This run uses the ASAP7 PDK with modified .lib files. The gates' delay, capacitance and power values were changed, so the results differ from those of the original ASAP7. The other PDK files (.lef, .gds, wire RC) are unchanged.

--- src/rtl/scan_chain_reg.sv ---
// Multi-chain scan register with functional capture, shift counting and an
// optional stuck-at fault overlay on the parallel output and/or scan path.
module scan_chain_reg #(
  parameter int unsigned WIDTH          = 8,
  parameter int unsigned CHAINS         = 2,
  parameter int unsigned INJECT_FAULT   = 0,
  parameter int unsigned FAULT_BIT      = 0,
  parameter int unsigned FAULT_TYPE     = 0,
  parameter int unsigned FAULT_IN_CHAIN = 0,
  localparam int unsigned CLEN          = WIDTH / CHAINS,
  localparam int unsigned CNTW          = $clog2(CLEN + 1)
) (
  input  logic              clk,
  input  logic              rstn,
  input  logic [WIDTH-1:0]  data_in,
  input  logic              scan_en,
  input  logic              capture_en,
  input  logic [CHAINS-1:0] scan_in,
  output logic [CHAINS-1:0] scan_out,
  output logic [WIDTH-1:0]  data_out,
  output logic [CNTW-1:0]   shift_cnt,
  output logic              shift_done
);

  if (WIDTH < 1 || WIDTH > 64) begin : gen_bad_width
    $error("scan_chain_reg: WIDTH must be 1..64");
  end
  if (CHAINS < 1 || CHAINS > WIDTH || (WIDTH % CHAINS) != 0) begin : gen_bad_chains
    $error("scan_chain_reg: CHAINS must divide WIDTH");
  end
  if (FAULT_BIT >= WIDTH) begin : gen_bad_fault_bit
    $error("scan_chain_reg: FAULT_BIT out of range");
  end
  if (FAULT_TYPE > 1) begin : gen_bad_fault_type
    $error("scan_chain_reg: FAULT_TYPE must be 0 or 1");
  end

  localparam bit   FaultOn    = (INJECT_FAULT != 0);
  localparam bit   FaultChain = FaultOn && (FAULT_IN_CHAIN != 0);
  localparam logic FaultVal   = (FAULT_TYPE != 0);

  logic [WIDTH-1:0] reg_q, reg_d;
  logic [WIDTH-1:0] chain_src;
  logic [WIDTH-1:0] shifted;
  logic [CNTW-1:0]  cnt_q, cnt_d;
  logic             done_q, done_d;

  // The stuck value only ever corrupts what a flop drives, never what it stores.
  if (FaultChain) begin : gen_chain_fault
    always_comb begin
      chain_src            = reg_q;
      chain_src[FAULT_BIT] = FaultVal;
    end
  end else begin : gen_chain_clean
    assign chain_src = reg_q;
  end

  if (FaultOn) begin : gen_out_fault
    always_comb begin
      data_out            = reg_q;
      data_out[FAULT_BIT] = FaultVal;
    end
  end else begin : gen_out_clean
    assign data_out = reg_q;
  end

  for (genvar c = 0; c < CHAINS; c++) begin : gen_chain
    assign shifted[c*CLEN] = scan_in[c];
    if (CLEN > 1) begin : gen_body
      assign shifted[c*CLEN+1 +: CLEN-1] = chain_src[c*CLEN +: CLEN-1];
    end
    assign scan_out[c] = chain_src[c*CLEN+CLEN-1];
  end

  always_comb begin
    reg_d = reg_q;
    if (scan_en) begin
      reg_d = shifted;
    end else if (capture_en) begin
      reg_d = data_in;
    end
  end

  // Count wraps on the shift that completes a chain length; done is its registered echo.
  always_comb begin
    cnt_d  = '0;
    done_d = 1'b0;
    if (scan_en) begin
      if (cnt_q == CNTW'(CLEN - 1)) begin
        done_d = 1'b1;
      end else begin
        cnt_d = cnt_q + 1'b1;
      end
    end
  end

  always_ff @(posedge clk or negedge rstn) begin
    if (!rstn) begin
      reg_q  <= '0;
      cnt_q  <= '0;
      done_q <= 1'b0;
    end else begin
      reg_q  <= reg_d;
      cnt_q  <= cnt_d;
      done_q <= done_d;
    end
  end

  assign shift_cnt  = cnt_q;
  assign shift_done = done_q;

endmodule

--- config.mk ---
export PLATFORM = asap7
export DESIGN_NAME = scan_chain_reg
export DESIGN_NICKNAME = d
export VERILOG_FILES = /design/src/rtl/scan_chain_reg.sv
export SDC_FILE = /design/constraint.sdc
export NUM_CORES = 1
export LEC_CHECK = 0
export BC_NLDM_LIB_FILES = /design/modified/asap7sc7p5t_AO_RVT_FF_nldm_211120.lib /design/modified/asap7sc7p5t_INVBUF_RVT_FF_nldm_220122.lib /design/modified/asap7sc7p5t_OA_RVT_FF_nldm_211120.lib /design/modified/asap7sc7p5t_SIMPLE_RVT_FF_nldm_211120.lib /design/modified/asap7sc7p5t_SEQ_RVT_FF_nldm_220123.lib
export BUFFER_PORTS_ARGS = -buffer_cell BUFx4_ASAP7_75t_R
export CORE_MARGIN = 1
export CORE_UTILIZATION = 51
export CORNER = BC
export DETAILED_ROUTE_END_ITERATION = 8
export GPL_ROUTABILITY_DRIVEN = 1
export HOLD_SLACK_MARGIN = 15.0
export PLACE_DENSITY = 0.83
export RECOVER_POWER = 100
export SLEW_MARGIN = 25
export SYNTH_ARGS = -nofsm -noshare
export SYNTH_HDL_FRONTEND = slang
export SYNTH_SLANG_ARGS = --single-unit
--- constraint.sdc ---
# times in ps, capacitances in fF
create_clock -name clk -period 110 [get_ports clk]
set_input_delay 22 -clock clk [delete_from_list [all_inputs] [get_ports clk]]
set_output_delay 22 -clock clk [all_outputs]
set_load 5 [all_outputs]
--- asap7_excerpts/config.mk ---
# From asap7/config.mk (excerpt)
# A value set with ?= is a default, which the design's own settings replace.
export DONT_USE_CELLS          = *x1p*_ASAP7* *xp*_ASAP7*
export DONT_USE_CELLS          += SDF* ICG*
export MIN_ROUTING_LAYER       ?= M2
export MIN_CLK_ROUTING_LAYER   ?= M4
export MAX_ROUTING_LAYER       ?= M7
--- asap7_excerpts/tech.lef ---
# From asap7/lef/asap7_tech_1x_201209.lef (excerpt)
LAYER M2
  TYPE ROUTING ;
  DIRECTION HORIZONTAL ;
  WIDTH 0.018 ;
  PITCH 0.045 0.036 ;
END M2
LAYER M3
  TYPE ROUTING ;
  DIRECTION VERTICAL ;
  PITCH 0.036 ;
  WIDTH 0.018 ;
END M3
LAYER M4
  TYPE ROUTING ;
  DIRECTION HORIZONTAL ;
  PITCH 0.048 ;
  WIDTH 0.024 ;
END M4
LAYER M5
  TYPE ROUTING ;
  DIRECTION VERTICAL ;
  PITCH 0.048 ;
  WIDTH 0.024 ;
END M5
LAYER M6
  TYPE ROUTING ;
  DIRECTION HORIZONTAL ;
  PITCH 0.064 ;
  WIDTH 0.032 ;
END M6
LAYER M7
  TYPE ROUTING ;
  DIRECTION VERTICAL ;
  PITCH 0.064 ;
  WIDTH 0.032 ;
  TYPE ROUTING ;
  DIRECTION VERTICAL ;
END M7
# From asap7/lef/asap7sc7p5t_28_R_1x_220121a.lef (excerpt)
SITE asap7sc7p5t
  CLASS CORE ;
  SIZE 0.054 BY 0.270 ;
END asap7sc7p5t
--- asap7_excerpts/setRC.tcl ---
# From asap7/setRC.tcl (excerpt)
# Resistance in kohm and capacitance in fF, per um of wire. Final timing uses extracted values instead.
set_layer_rc -layer M2 -resistance 4.62311E-02 -capacitance 1.84542E-01
set_layer_rc -layer M3 -resistance 3.63251E-02 -capacitance 1.53955E-01
set_layer_rc -layer M4 -resistance 2.03083E-02 -capacitance 1.89434E-01
set_layer_rc -layer M5 -resistance 1.93005E-02 -capacitance 1.71593E-01
set_layer_rc -layer M6 -resistance 1.18619E-02 -capacitance 1.76146E-01
set_layer_rc -layer M7 -resistance 1.25311E-02 -capacitance 1.47030E-01
set_wire_rc -signal -resistance 3.23151E-02 -capacitance 1.73323E-01
set_wire_rc -clock -resistance 5.13971E-02 -capacitance 1.44549E-01
--- asap7_excerpts/modified/cells.lib ---
/* modified .lib: these are not the original PDK's values */
/* An excerpt, not the whole library; the values are the modified ones that the flow read. Cells:
   for some kinds of gate, the type with the most instances after synthesis of run 1. Some cells of
   the worst setup path after synthesis of run 1 are included. Delay tables are given for some arcs
   of that path, cut to the rows and columns near its slews and loads. Further tables are examples,
   with their first few index points only. Units and nominal conditions, the same in each file, are
   given once. Other cells, attributes and tables are omitted. */
/* /design/modified/asap7sc7p5t_AO_RVT_FF_nldm_211120.lib (modified) */
library (asap7sc7p5t_AO_RVT_FF_nldm_211120) {
  delay_model : table_lookup;
  capacitive_load_unit (1,ff);
  leakage_power_unit : "1pW";
  time_unit : "1ps";
  voltage_unit : "1V";
  nom_voltage : 0.77;
  lu_table_template (delay_template_7x7_x1) {
    variable_1 : input_net_transition;
    variable_2 : total_output_net_capacitance;
  }
  cell (AOI21x1_ASAP7_75t_R) {
    area : 0.11664;
    leakage_power () {
      value : 75.945;
    }
    pin (Y) {
      direction : output;
      function : "(!A1 * !B) + (!A2 * !B)";
      timing () {
        related_pin : "A1";
        timing_sense : negative_unate;
        timing_type : combinational;
        cell_rise (delay_template_7x7_x1) {
          index_1 ("5, 10, 20");
          index_2 ("0.36, 0.72, 1.44");
          values ( \
            "4.23738, 4.9731, 6.37491", \
            "4.90493, 5.72283, 7.14892", \
            "5.81824, 6.76002, 8.4414" \
          );
        }
      }
    }
    pin (A1) {
      direction : input;
      capacitance : 1.71091;
    }
    pin (A2) {
      direction : input;
      capacitance : 1.50388;
    }
    pin (B) {
      direction : input;
      capacitance : 1.71344;
    }
  }
}
/* /design/modified/asap7sc7p5t_INVBUF_RVT_FF_nldm_220122.lib (modified) */
library (asap7sc7p5t_INVBUF_RVT_FF_nldm_211120) {
  lu_table_template (delay_template_7x7_x1) {
    variable_1 : input_net_transition;
    variable_2 : total_output_net_capacitance;
  }
  cell (BUFx2_ASAP7_75t_R) {
    area : 0.0729;
    leakage_power () {
      value : 126.119;
    }
    pin (Y) {
      direction : output;
      function : "A";
      timing () {
        related_pin : "A";
        timing_sense : positive_unate;
        timing_type : combinational;
        cell_rise (delay_template_7x7_x1) {
          index_1 ("10, 20, 40");
          index_2 ("2.88, 5.76, 11.52");
          values ( \
            "13.5123, 16.8363, 23.1207", \
            "15.7142, 19.0297, 25.3132", \
            "18.779, 22.1055, 28.449" \
          );
        }
      }
    }
    pin (A) {
      direction : input;
      capacitance : 0.715532;
    }
  }
  cell (INVx1_ASAP7_75t_R) {
    area : 0.04374;
    leakage_power () {
      value : 41.4226;
    }
    pin (Y) {
      direction : output;
      function : "!A";
      timing () {
        related_pin : "A";
        timing_sense : negative_unate;
        timing_type : combinational;
        cell_rise (delay_template_7x7_x1) {
          index_1 ("10, 20");
          index_2 ("1.44, 2.88, 5.76, 11.52");
          values ( \
            "8.07062, 11.5811, 18.5728, 32.4479", \
            "10.6302, 14.7884, 21.7837, 35.6148" \
          );
        }
      }
    }
    pin (A) {
      direction : input;
      capacitance : 0.622182;
    }
  }
}
/* /design/modified/asap7sc7p5t_OA_RVT_FF_nldm_211120.lib (modified) */
library (asap7sc7p5t_OA_RVT_FF_nldm_211120) {
  lu_table_template (delay_template_7x7_x1) {
    variable_1 : input_net_transition;
    variable_2 : total_output_net_capacitance;
  }
  power_lut_template (power_template_7x7_x1) {
    variable_1 : input_transition_time;
    variable_2 : total_output_net_capacitance;
  }
  cell (OA211x2_ASAP7_75t_R) {
    area : 0.11664;
    leakage_power () {
      value : 149.423;
    }
    pin (Y) {
      direction : output;
      function : "(A1 * B * C) + (A2 * B * C)";
      timing () {
        related_pin : "A1";
        timing_sense : positive_unate;
        timing_type : combinational;
        cell_rise (delay_template_7x7_x1) {
          index_1 ("5, 10, 20");
          index_2 ("1.44, 2.88");
          values ( \
            "16.8423, 19.3518", \
            "18.0775, 20.5037", \
            "20.4555, 22.9407" \
          );
        }
      }
      internal_power () {
        related_pin : "C";
        when : "(!A1 * A2 * B)";
        rise_power (power_template_7x7_x1) {
          index_1 ("5, 10, 20");
          index_2 ("1.44, 2.88, 5.76");
          values ( \
            "0.304757, 0.312724, 0.324987", \
            "0.301931, 0.309629, 0.321997", \
            "0.298423, 0.304926, 0.308719" \
          );
        }
      }
    }
    pin (A1) {
      direction : input;
      capacitance : 0.487049;
    }
    pin (A2) {
      direction : input;
      capacitance : 0.513377;
    }
    pin (B) {
      direction : input;
      capacitance : 0.393315;
    }
    pin (C) {
      direction : input;
      capacitance : 0.402535;
    }
  }
}
/* /design/modified/asap7sc7p5t_SIMPLE_RVT_FF_nldm_211120.lib (modified) */
library (asap7sc7p5t_SIMPLE_RVT_FF_nldm_250407) {
  lu_table_template (delay_template_7x7) {
    variable_1 : input_net_transition;
    variable_2 : total_output_net_capacitance;
  }
  power_lut_template (power_template_7x7) {
    variable_1 : input_transition_time;
    variable_2 : total_output_net_capacitance;
  }
  cell (AND2x2_ASAP7_75t_R) {
    area : 0.08748;
    cell_leakage_power : 109.667;
    leakage_power () {
      value : 109.667;
    }
    pin (Y) {
      direction : output;
      function : "(A * B)";
      timing () {
        related_pin : "A";
        timing_sense : positive_unate;
        timing_type : combinational;
        cell_rise (delay_template_7x7) {
          index_1 ("5, 10, 20");
          index_2 ("1.44, 2.88");
          values ( \
            "8.64928, 10.1303", \
            "9.2266, 10.7062", \
            "10.2569, 11.7444" \
          );
        }
      }
    }
    pin (A) {
      direction : input;
      capacitance : 0.520285;
    }
    pin (B) {
      direction : input;
      capacitance : 0.53085;
    }
  }
  cell (NAND2x1_ASAP7_75t_R) {
    area : 0.08748;
    cell_leakage_power : 90.5483;
    leakage_power () {
      value : 90.5483;
    }
    pin (Y) {
      direction : output;
      function : "(!A) + (!B)";
      timing () {
        related_pin : "A";
        timing_sense : negative_unate;
        timing_type : combinational;
        cell_rise (delay_template_7x7) {
          index_1 ("5, 10, 20");
          index_2 ("0.72, 1.44");
          values ( \
            "6.9019, 8.68391", \
            "8.36064, 10.1533", \
            "10.9419, 13.0749" \
          );
        }
      }
      internal_power () {
        related_pin : "B";
        rise_power (power_template_7x7) {
          index_1 ("5, 10, 20");
          index_2 ("0.72, 1.44");
          values ( \
            "0.375538, 0.410585", \
            "0.342513, 0.37292", \
            "0.330838, 0.349028" \
          );
        }
      }
    }
    pin (A) {
      direction : input;
      capacitance : 1.4782;
    }
    pin (B) {
      direction : input;
      capacitance : 1.48035;
    }
  }
  cell (NOR2x1_ASAP7_75t_R) {
    area : 0.08748;
    cell_leakage_power : 62.8459;
    leakage_power () {
      value : 62.8459;
    }
    pin (Y) {
      direction : output;
      function : "(!A * !B)";
      timing () {
        related_pin : "A";
        timing_sense : negative_unate;
        timing_type : combinational;
        cell_rise (delay_template_7x7) {
          index_1 ("5, 10");
          index_2 ("0.72, 1.44");
          values ( \
            "5.83477, 7.45926", \
            "6.88282, 8.55916" \
          );
        }
      }
    }
    pin (A) {
      direction : input;
      capacitance : 1.1766;
    }
    pin (B) {
      direction : input;
      capacitance : 1.19253;
    }
  }
  cell (OR2x2_ASAP7_75t_R) {
    area : 0.08748;
    cell_leakage_power : 163.402;
    leakage_power () {
      value : 163.402;
    }
    pin (Y) {
      direction : output;
      function : "(A) + (B)";
      timing () {
        related_pin : "A";
        timing_sense : positive_unate;
        timing_type : combinational;
        cell_rise (delay_template_7x7) {
          index_1 ("5, 10, 20");
          index_2 ("1.44, 2.88");
          values ( \
            "10.5699, 12.3129", \
            "11.7249, 13.4633", \
            "13.9016, 15.6399" \
          );
        }
      }
    }
    pin (A) {
      direction : input;
      capacitance : 0.775061;
    }
    pin (B) {
      direction : input;
      capacitance : 0.772257;
    }
  }
  cell (TIEHIx1_ASAP7_75t_R) {
    area : 0.04374;
    cell_leakage_power : 0.804307;
    leakage_power () {
      value : 0.804307;
    }
    pin (H) {
      direction : output;
      function : "1";
    }
  }
  cell (XOR2x2_ASAP7_75t_R) {
    area : 0.16038;
    cell_leakage_power : 222.385;
    leakage_power () {
      value : 222.385;
    }
    pin (Y) {
      direction : output;
      function : "(A * !B) + (!A * B)";
      timing () {
        related_pin : "A";
        timing_sense : non_unate;
        timing_type : combinational;
        cell_rise (delay_template_7x7) {
          index_1 ("5, 10, 20");
          index_2 ("1.44, 2.88");
          values ( \
            "15.4908, 17.2245", \
            "16.4748, 18.2112", \
            "18.1861, 19.924" \
          );
        }
      }
    }
    pin (A) {
      direction : input;
      capacitance : 1.00578;
    }
    pin (B) {
      direction : input;
      capacitance : 1.09256;
    }
  }
}
/* /design/modified/asap7sc7p5t_SEQ_RVT_FF_nldm_220123.lib (modified) */
library (asap7sc7p5t_SEQ_RVT_FF_nldm_220123) {
  lu_table_template (delay_template_7x7) {
    variable_1 : input_net_transition;
    variable_2 : total_output_net_capacitance;
  }
  power_lut_template (passive_power_template_7x1) {
    variable_1 : input_transition_time;
  }
  cell (DFFASRHQNx1_ASAP7_75t_R) {
    area : 0.37908;
    leakage_power () {
      value : 167.79;
    }
    pin (QN) {
      direction : output;
      function : "IQN";
      timing () {
        related_pin : "CLK";
        timing_sense : non_unate;
        timing_type : rising_edge;
        cell_fall (delay_template_7x7) {
          index_1 ("5, 10");
          index_2 ("0.72, 1.44, 2.88");
          values ( \
            "23.0091, 25.4776, 29.4567", \
            "23.9744, 26.4461, 30.4255" \
          );
        }
      }
    }
    pin (CLK) {
      direction : input;
      capacitance : 0.598751;
      internal_power () {
        when : "(!D * !RESETN * !SETN * !QN)";
        rise_power (passive_power_template_7x1) {
          index_1 ("5, 10");
          values ( \
            "0.48168, 0.47471" \
          );
        }
      }
    }
    pin (D) {
      direction : input;
      capacitance : 0.741881;
    }
    pin (RESETN) {
      direction : input;
      capacitance : 0.955462;
    }
    pin (SETN) {
      direction : input;
      capacitance : 1.38571;
    }
    ff (IQN,IQNN) {
      clear : "!SETN";
      clocked_on : "CLK";
      next_state : "!D";
      preset : "!RESETN";
    }
  }
}
# results with the modified .lib
# After elaboration in Yosys (flattened, before gate mapping)
# Index checks and enable logic that the tools add are counted.
[classes]
add_sub_neg = 1
n_eq_ne = 1
mux = 6
reduce_logical = 1
[op_table]
columns = ["op", "count"]
rows = [
  ["$mux 8", 2],
  ["$mux 3", 2],
  ["$add 3x1->3 const B", 1],
  ["$eq 3x2->1 const B", 1],
  ["$mux 1", 2],
  ["$reduce_bool 2->1", 1],
]
[totals]
regBits = 12
input_bits = 14
output_inout_bits = 14
wordCells = 12

# Logic depth before layout (Yosys ltp)
# Gate-level depths: netlist of run 1.
[depth]
word_depth = 3
ltp_mapped = 4

# Worst setup path before layout of run 1
# Ideal clock, no wire load.
[synth_timing]
path_type = "flip-flop to output port"
start = "register reg_q[3], in the netlist data_out[3]"
end = "output port scan_out[0]"
arrival_ps = 62.2
path_slack_ps = 25.8
path_stages_with_launch = 3
n_path_buf = 1
path_cell_list = "DFFASRHQNx1 -> INVx1 -> BUFx2"
[synth_rtl]
columns = ["item", "line_no", "source"]
rows = [
  ["from (decl)", "42", "logic [WIDTH-1:0] reg_q, reg_d;"],
  ["from (signal assigned)", "103", "reg_q <= reg_d;"],
  ["to (decl)", "19", "output logic [CHAINS-1:0] scan_out,"],
]
# No word-level cell between the ends.

# Worst setup path in the final report of run 1
[layout_timing]
start = "register reg_q[2], in the netlist data_out[2]"
end = "output port data_out[2]"
[layout_rtl]
columns = ["item", "line_no", "source"]
rows = [
  ["to (decl)", "20", "output logic [WIDTH-1:0] data_out,"],
]
# No word-level cell between the ends.

# Use of the excerpt's cells after synthesis of run 1
[synth_cell_usage]
columns = ["cell_type", "count", "area_um2"]
rows = [
  ["INVx1", 13, 0.569],
  ["DFFASRHQNx1", 12, 4.549],
  ["NAND2x1", 7, 0.612],
  ["OA211x2", 6, 0.700],
  ["AOI21x1", 5, 0.583],
  ["AND2x2", 5, 0.437],
  ["OR2x2", 2, 0.175],
  ["BUFx2", 2, 0.146],
  ["XOR2x2", 1, 0.160],
  ["NOR2x1", 1, 0.087],
  ["TIEHIx1", 1, 0.044],
  ["other types (7)", 8, 1.050],
  ["all cells", 63, 9.112],
]

# Worst setup path after synthesis of run 1, arc by arc
# Ideal clock, no wire load.
[synth_launch]
path_type = "flip-flop to output port"
launch_clk_at_ps = 0.0
[synth_arcs]
columns = ["cell_type", "pins", "edge_in_out", "in_slew_ps", "fanout", "output_load_fF", "arc_delay_ps"]
rows = [
  ["DFFASRHQNx1", "CLK->QN", "rise->fall", 0.0, 2, 1.11, 23.4],
  ["INVx1", "A->Y", "fall->rise", 10.6, 2, 5.72, 18.7],
  ["BUFx2", "A->Y", "rise->rise", 32.8, 1, 5.00, 20.1],
]
[synth_path_end]
arrival_ps = 62.2
required_ps = 88.0
path_slack_ps = 25.8

# results with the modified .lib
==> flow_metrics.tcl, run 1 <==
set metrics [dict create \
    insertion_delay_ps 25 \
    numClockSinks 12 \
    rsz0062_at_grt "false" \
    cts_tree "built" \
    fin_util_pct 80.69 \
    num_rows 15 \
    place_area_um2 12.93 \
    grt_pass1_wl_um 277 \
    n_antenna_cell 0 \
    cts-resized-gates 0 \
    clockRootBuffer "BUFx2" \
    avgSynthCellArea_um2 0.1447 \
    wire_per_inst_um 1.270 \
    powerDensity_mw_per_mm2 35140 \
    status "complete, no violations" \
    nFillCells 89 \
    syn2layout_area_growth_pct 49.11 \
    critPathCaptureType "output port" \
    drt-m2-wl_um 56 \
    final_area_um2 13.59 \
    hold_start "scan_in[0]" \
    nets 123 \
    coreArea_um2 16.84 \
    dpl.hpwl_um 140 \
    die_h_um 6.227 \
    clock_skew_ps 1.976 \
    wl_m4_um 22 \
    crit_type "flip-flop to output port" \
    cts-htree-levels 1 \
    max_slew_margin_pct 88.15 \
    dieArea_um2 38.78 \
    syn_inst 63 \
    max_cap_violations 0 \
    fmax_mhz 9288 \
    p_leak_nw 8.429 \
    io_pins 28 \
    ys_ff_latch 12 \
    grt_pass1_vias 643 \
    gp_routability_congestion 0.4927 \
    pre_cts_slack_ps 12.68 \
    grt_max_degree 14 \
    cp.required_ps 88 \
    total_power_uw 477.4 \
    startpoint "data_out[2]$_DFFE_PN0P_" \
    r2r_slack_ps 36 \
    vias 685 \
    worst_slew_pin_slew_ps 37.93 \
    yosysSeqAreaShare_pct 49.92 \
    ys_types 18 \
    drc 0 \
    grt_overflow 0 \
    reg2regPathDepth 3 \
    worstSetupEndpoint "data_out[2]" \
    initial_utilization_pct 54.12 \
    placed_cells 128 \
    chipWidth_um 6.227 \
    postLayoutSetupSlackWorst_ps 2.340 \
    grt_usage_pct 6.046 \
    vias_per_cell 5.000 \
    port_buffers 27 \
    hold_ws_ps 15.45 \
    arrival_ps 86 \
    clk_pin_slew_ps 15 \
    period_minus_slack_ps 107.7 \
    layout-drive-gt1-share_pct 51.40 \
    finalHoldViolCount 0 \
    hp-class "primary input to flip-flop" \
    setup_viol 0 \
    drtAntennaViolNets 0 \
    drt-initial-drc-count 14 \
    final.setup.tns_ps 0 \
    yosysWarnings 1 \
    finalMaxSlewViolations 0 \
    timing.rr.start "data_out[4]$_DFFE_PN0P_" \
    clk_path_buf_depth 2 \
    finalCritPeriodShare_pct 97.87 \
    final_cells 137 \
    r2r-end "data_out[4]$_DFFE_PN0P_" \
    wirelength_um 174 \
    ir_worst_vdd_uv 8870 \
    drt-pass1-iter-count 2 \
    dr_wl_m3_um 83 \
    cp-start-kind "flip-flop" \
    syn_area_um2 9.113 \
    critPathMaxFanout 3 \
    cts_buffers 3 \
]
==> critical path, stage by stage, from the launching register on <==
cell,delay (ps)
DFFASRHQNx1,34
INVx1,9
BUFx4,17
==> cells by family after synthesis <==
logic type                share of synthesized area (%)
AOI/OAI and AO/OA                                 20.32
buffers and inverters                             11.04
xor gates and xnor gates                          1.760
DFF                                               49.92
other                                            0.4800
and+or+nand+nor                                   16.48
==> Yosys cell counts <==
cell type	instances	area share, %
TIEHIx1	1	0.48
AND2x2	5	4.8
BUFx2	2	1.6
OA21x2	1	1.1
INVx1	13	6.2
NOR2x1	1	0.96
DFFASRHQNx1	12	50
BUFx3	1	0.96
NAND2x1	7	6.7
OR2x2	2	1.9
XOR2x2	1	1.8
OA211x2	6	7.7
BUFx6f	1	1.6
AO31x2	2	5.1
INVx2	1	0.64
AOI21x1	5	6.4
OR3x1	1	0.96
AND4x1	1	1.1
==> registers in the layout (all words and copies together), names as in the netlist <==
register	cells
data_out	8
shift_cnt	3
shift_done	1
==> routing by layer <==
layer	global-route usage [%]	vias to the layer above	share of wire (%)
M1	-	271	-
M2	11.95	345	32
M3	11.77	56	48
M4	2.897	13	13
M5	3.207	0	6.9
M6	0	0	0
M7	0	-	0
==> report_power, final <==
group / switching [mW] / leakage, nW / internal (mW) / total (mW)
Sequential: 0.0144 / 1.22 / 0.209 / 0.223
Clock: 0.0572 / 0.189 / 0.0353 / 0.0926
Combinational: 0.0832 / 7.02 / 0.0783 / 0.162
==> worst min-delay path by stage <==
stage	slack [ps]	cells after the start	end
2_1_floorplan	11	0	data_out[0]$_DFFE_PN0P_
3_3_place_gp	26	1	shift_done$_DFF_PN0_
3_5_place_dp	26	1	shift_done$_DFF_PN0_
4_1_cts	15	3	data_out[4]$_DFFE_PN0P_
5_1_grt	15	2	data_out[0]$_DFFE_PN0P_
6_report	15	2	data_out[0]$_DFFE_PN0P_
==> timing repair <==
| action | in CTS | in global routing |
|---|---|---|
| setup endpoints to repair | 0 | 2 |
| setup buffers | 0 | 3 |
| hold buffers | 2 | 1 |
| hold endpoints to repair | 12 | 1 |
==> cell type report <==
class	count	area (µm²)	share of cell area, %
tie cells	12	0.5249	3.863
multi-input cells	32	3.514	25.86
inverters	14	0.6269	4.614
well taps	30	0.8748	6.438
flip-flops and latches	12	4.549	33.48
repair buffers	34	3.281	24.14
clock buffers	3	0.2187	1.609
==> placed cells by master (no fill, tap or decap) <==
cell	instances
AO31x2	2
OA21x2	1
AND4x1	1
AND2x2	5
AOI21x1	5
NOR2x1	1
OA211x2	6
BUFx2	8
BUFx4	26
BUFx3	3
DFFASRHQNx1	12
INVx2	1
OR3x1	1
XOR2x2	1
INVx1	13
OR2x2	2
TIEHIx1	12
NAND2x1	7
No activity file was read; power rests on OpenSTA's default activity.
==> run 2: changes to the inputs <==
SETUP_SLACK_MARGIN = 20.0   (was default)
# results with the modified .lib
==> flow_metrics.tcl, run 2 (same netlist as run 1, synthesis figures left out) <==
set metrics [dict create \
    largest_reg_flops 8 \
    p_leak_nw 10.06 \
    reg2regPathDepth 4 \
    crit_type "flip-flop to output port" \
    nets 128 \
    dieArea_um2 38.78 \
    setup_viol 0 \
    powerDensity_mw_per_mm2 34960 \
    dpl.hpwl_um 140 \
    numClockSinks 12 \
    chipWidth_um 6.227 \
    timing.rr.start "data_out[5]$_DFFE_PN0P_" \
    cts_buffers 3 \
    finalMaxSlewViolations 0 \
    grt_max_degree 14 \
    layout_common_cells "13 x BUFx4, 13 x BUFx6f, 12 x INVx1, 12 x DFFASRHQNx1, 12 x TIEHIx1" \
    ir_worst_vdd_uv 9809 \
    gp_routability_congestion 0.4927 \
    num_rows 15 \
    wirelength_um 196 \
    critPathMaxFanout 2 \
    clk_path_buf_depth 2 \
    drt-pass1-iter-count 3 \
    clk_pin_slew_ps 15 \
    clockRootBuffer "BUFx2" \
    r2r-end "data_out[5]$_DFFE_PN0P_" \
    period_minus_slack_ps 102.2 \
    die_h_um 6.227 \
    grt_pass1_wl_um 326 \
    drt-initial-drc-count 18 \
    coreArea_um2 16.84 \
    vias_per_cell 5.106 \
    startpoint "data_out[3]$_DFFE_PN0P_" \
    drtAntennaViolNets 0 \
    rsz0062_at_grt "true" \
    status "complete, no violations" \
    port_buffers 27 \
    cp.required_ps 88 \
    io_pins 28 \
    final.setup.tns_ps 0 \
    cp-start-kind "flip-flop" \
    layout-drive-gt1-share_pct 54.46 \
    drc 0 \
    wire_per_inst_um 1.380 \
    grt_pass1_vias 739 \
    finalHoldViolCount 0 \
    arrival_ps 80 \
    grt_usage_pct 7.146 \
    final_cells 142 \
    max_cap_violations 0 \
    grt_overflow 0 \
    n_antenna_cell 0 \
    worst_slew_pin_slew_ps 38.46 \
    worstSetupEndpoint "data_out[3]" \
    critPathCaptureType "output port" \
    vias 725 \
    finalCritPeriodShare_pct 92.93 \
    clock_skew_ps 1.799 \
    r2r_slack_ps 24 \
    cts-htree-levels 1 \
    syn2layout_area_growth_pct 59.83 \
    fmax_mhz 9783 \
    cts_tree "built" \
    insertion_delay_ps 25 \
    initial_utilization_pct 54.12 \
    max_slew_margin_pct 87.98 \
    hp-class "primary input to flip-flop" \
    placed_cells 128 \
]
run 2: changes by cell type in the layout (fill, tap and decap cells not counted):
cell | before | now
BUFx2 | 8 | 11
BUFx4 | 26 | 13
BUFx6f | 0 | 13
INVx2 | 1 | 2
INVx1 | 13 | 12
BUFx3 | 3 | 5
run 2: through the flow:
stage / area [µm²] / hold WS, ps / worst slack, ps / utilization, % / total power, mW
2_1_floorplan: 9.594 / 11.35 / 25.83 / - / 0.3268
3_3_place_gp: 12.93 / 25.75 / 13.40 / 76.80 / 0.3806
6_report: 14.57 / 15.47 / 7.781 / 86.49 / 0.5092
5_1_grt: 14.57 / 15.29 / 5.376 / 86.49 / 0.5215
3_5_place_dp: 12.93 / 26.09 / 12.68 / 76.80 / 0.3827
4_1_cts: 14.67 / 15.46 / 12.15 / 87.10 / 0.5116
run 2: metal layers:
metal	GRT usage (%)	up-vias	wire length, µm
M7	0	-	0
M6	0	0	0
M5	3.444	0	11
M4	3.129	13	27
M3	14.07	57	94
M2	14.51	374	61
M1	-	281	-
run 2: how the worst min path moves through the flow:
| stage | startpoint | endpoint | slack, ps | cells after the start |
|---|---|---|---|---|
| 2_1_floorplan | rstn | data_out[0]$_DFFE_PN0P_ | 11 | 0 |
| 3_3_place_gp | shift_cnt[2]$_DFF_PN0_ | shift_done$_DFF_PN0_ | 26 | 1 |
| 3_5_place_dp | shift_cnt[2]$_DFF_PN0_ | shift_done$_DFF_PN0_ | 26 | 1 |
| 4_1_cts | scan_in[1] | data_out[4]$_DFFE_PN0P_ | 15 | 3 |
| 5_1_grt | scan_in[0] | data_out[0]$_DFFE_PN0P_ | 15 | 2 |
| 6_report | scan_in[0] | data_out[0]$_DFFE_PN0P_ | 15 | 2 |
run 2: final cells by class:
type / instances / area (µm²)
flip-flops and latches: 12 / 4.549
repair buffers: 39 / 4.243
multi-input cells: 32 / 3.514
fillers: 75 / 2.274
well taps: 30 / 0.8748
inverters: 14 / 0.6415
tie cells: 12 / 0.5249
clock buffers: 3 / 0.2187
run 2: what timing repair did:
| item | 4_1_cts | 5_1_grt |
|---|---|---|
| endpoints found under the hold margin | 12 | 1 |
| gates resized for setup | 39 | 1 |
| hold buffers | 2 | 1 |
| setup buffers | 7 | 1 |
| endpoints found under the setup margin | 14 | 14 |
| cloned | 0 | 0 |
run 2: power breakdown:
group	switching (mW)	internal, mW	total [mW]
Clock	0.0586	0.0354	0.0940
Sequential	0.00967	0.209	0.219
Combinational	0.0981	0.0985	0.197
run 2: worst max-delay path, stage by stage, from the launching register on:
cell	delay, ps
DFFASRHQNx1	27
INVx1	14
BUFx6f	14
==> run 3: changes to the inputs <==
CORE_UTILIZATION = 43   (was 51)
PLACE_DENSITY = 0.75   (was 0.83)
clock period = 80 ps   (was 110 ps; I/O delays follow)
# results with the modified .lib
==> flow_metrics.tcl, run 3 (same netlist as run 1, synthesis figures left out) <==
set metrics [dict create \
    pre_cts_slack_ps -8.332 \
    gp_routability_congestion 0.4723 \
    clk_pin_slew_ps 16 \
    grt_pass1_vias 859 \
    dieArea_um2 43.60 \
    cts-htree-levels 1 \
    hold_start "scan_en" \
    cp-start-kind "flip-flop" \
    fin_util_pct 86.46 \
    total_power_uw 780.9 \
    slowest_delay_ps 31 \
    chipWidth_um 6.603 \
    powerDensity_mw_per_mm2 46090 \
    critPathMaxFanout 2 \
    finalCritPeriodShare_pct 117.3 \
    reg2regPathDepth 4 \
    layout-drive-gt1-share_pct 70.77 \
    crit_slowest_cell "DFFASRHQNx1" \
    max_slew_margin_pct 84.98 \
    num_rows 16 \
    critPathCaptureType "output port" \
    path_buf_inv 2 \
    clockPowerShare_pct 18.5 \
    grt_pass1_wl_um 384 \
    violations "negative setup slack" \
    finalMaxSlewViolations 0 \
    r2r_slack_ps 0.6 \
    worst_slew_pin_slew_ps 48.08 \
    arrival_ps 78 \
    hold-path-cell-count 3 \
    max_cap_violations 0 \
    final_area_um2 16.94 \
    layout_commonest_cell "BUFx6f" \
    dpl.hpwl_um 159.2 \
    fmax_mhz 10650 \
    dr_wl_m3_um 124 \
    nets 145 \
    grt_max_degree 13 \
    numClockSinks 12 \
    postLayoutSetupSlackWorst_ps -13.87 \
    r2r-end "data_out[2]$_DFFE_PN0P_" \
    period_minus_slack_ps 93.87 \
    vias 802 \
    timing.rr.start "data_out[2]$_DFFE_PN0P_" \
    intPower_uw 517.1 \
    highest_layer "M5" \
    nFillCells 83 \
    wl_m4_um 19 \
    crit_type "flip-flop to output port" \
    combPwrFrac_pct 42.3 \
    drtAntennaViolNets 0 \
    critical-path-top-delay-family "flip-flops" \
    drt-initial-drc-count 8 \
    status "complete, but fails checks" \
    port_buffers 27 \
    rsz0062_at_grt "true" \
    die_h_um 6.603 \
    initial_utilization_pct 46.50 \
    wire_per_inst_um 1.438 \
    grt_overflow 0 \
    largest_reg_flops 8 \
    p_leak_nw 12.95 \
    drc 0 \
    cts_tree "built" \
    ir_worst_vdd_uv 15290 \
    coreArea_um2 19.60 \
    setup_viol 14 \
    insertion_delay_ps 26 \
    pwr-share-seq_pct 39.2 \
    n_antenna_cell 0 \
    clock_skew_ps 1.849 \
    clockRootBuffer "BUFx2" \
    worstPathCellList "INVx3 -> BUFx6f" \
    drt-m2-wl_um 73 \
    vias_per_cell 4.951 \
    wirelength_um 233 \
    min_to "shift_cnt[0]$_DFF_PN0_" \
    cp.required_ps 64 \
    grt_usage_pct 7.264 \
    finalHoldViolCount 0 \
    layout_common_cells "20 x BUFx6f, 13 x BUFx2, 13 x BUFx4, 13 x BUFx3" \
    switching_share_pct 33.78 \
    hp-class "primary input to flip-flop" \
    io_pins 28 \
    power_switching_uw 263.8 \
    syn2layout_area_growth_pct 85.91 \
    drt-pass1-iter-count 2 \
    clk_path_buf_depth 2 \
    cts_buffers 3 \
    place_area_um2 13.87 \
]
-- run 3: area by class of cell --
cell class / count / area, µm² / area share [%]
inverter: 14 / 0.8602 / 5.077
clock buffer: 3 / 0.2187 / 1.291
multi-input combinational: 32 / 3.689 / 21.77
clock inverter: 1 / 0.05832 / 0.3442
tie: 12 / 0.5249 / 3.098
sequential: 12 / 4.549 / 26.85
tap: 32 / 0.9331 / 5.508
timing repair buffer: 56 / 6.109 / 36.06
-- run 3: repair_timing --
action | CTS | global route
hold endpoints to repair | 18 | 1
gates resized for setup | 28 | 9
setup endpoints to repair | 25 | 26
setup buffers | 12 | 3
pin swaps | 3 | 2
hold buffers | 7 | 1
-- run 3: stage by stage --
stage	hold slack [ps]	setup TNS (ps)	std cells
2_1_floorplan	5.351	0	74
3_3_place_gp	27.08	-47.69	135
3_5_place_dp	27.35	-52.72	135
4_1_cts	15.42	-154.9	158
5_1_grt	15.08	-198.1	162
6_report	15.75	-158.6	162
-- run 3: per-layer routing --
metal	up-vias	track usage, %
M1	316	-
M2	418	12.87
M3	48	15.94
M4	20	3.137
M5	0	3.414
M6	0	0
M7	-	0
-- run 3: worst reg2reg max path, delay by kind of cell, from the launching register on --
| kind | cells | stage delay, ps |
|---|---|---|
| AO/OA/AOI/OAI | 1 | 12 |
| buffers and inverters | 2 | 24 |
| AND/OR/NAND/NOR | 1 | 7 |
| flip-flops | 1 | 29 |
-- run 3: how the worst max path moves through the flow --
stage	startpoint	end	slack (ps)	cells after the start
after floorplan	capture_en	data_out[7]$_DFFE_PN0P_	11	4
after global placement	capture_en	data_out[7]$_DFFE_PN0P_	-7	5
after detailed placement	capture_en	data_out[7]$_DFFE_PN0P_	-8	5
after CTS	data_out[3]$_DFFE_PN0P_	data_out[3]	-13	2
after global routing	data_out[3]$_DFFE_PN0P_	data_out[3]	-17	2
final	data_out[3]$_DFFE_PN0P_	data_out[3]	-14	2
-- run 3: power groups by stage --
stage,logic (mW),clock network (mW),registers [mW]
after CTS,0.304,0.144,0.306
after global placement,0.225,0,0.320
after floorplan,0.148,0,0.318
final,0.330,0.145,0.306
after global routing,0.341,0.154,0.307
after detailed placement,0.227,0,0.321
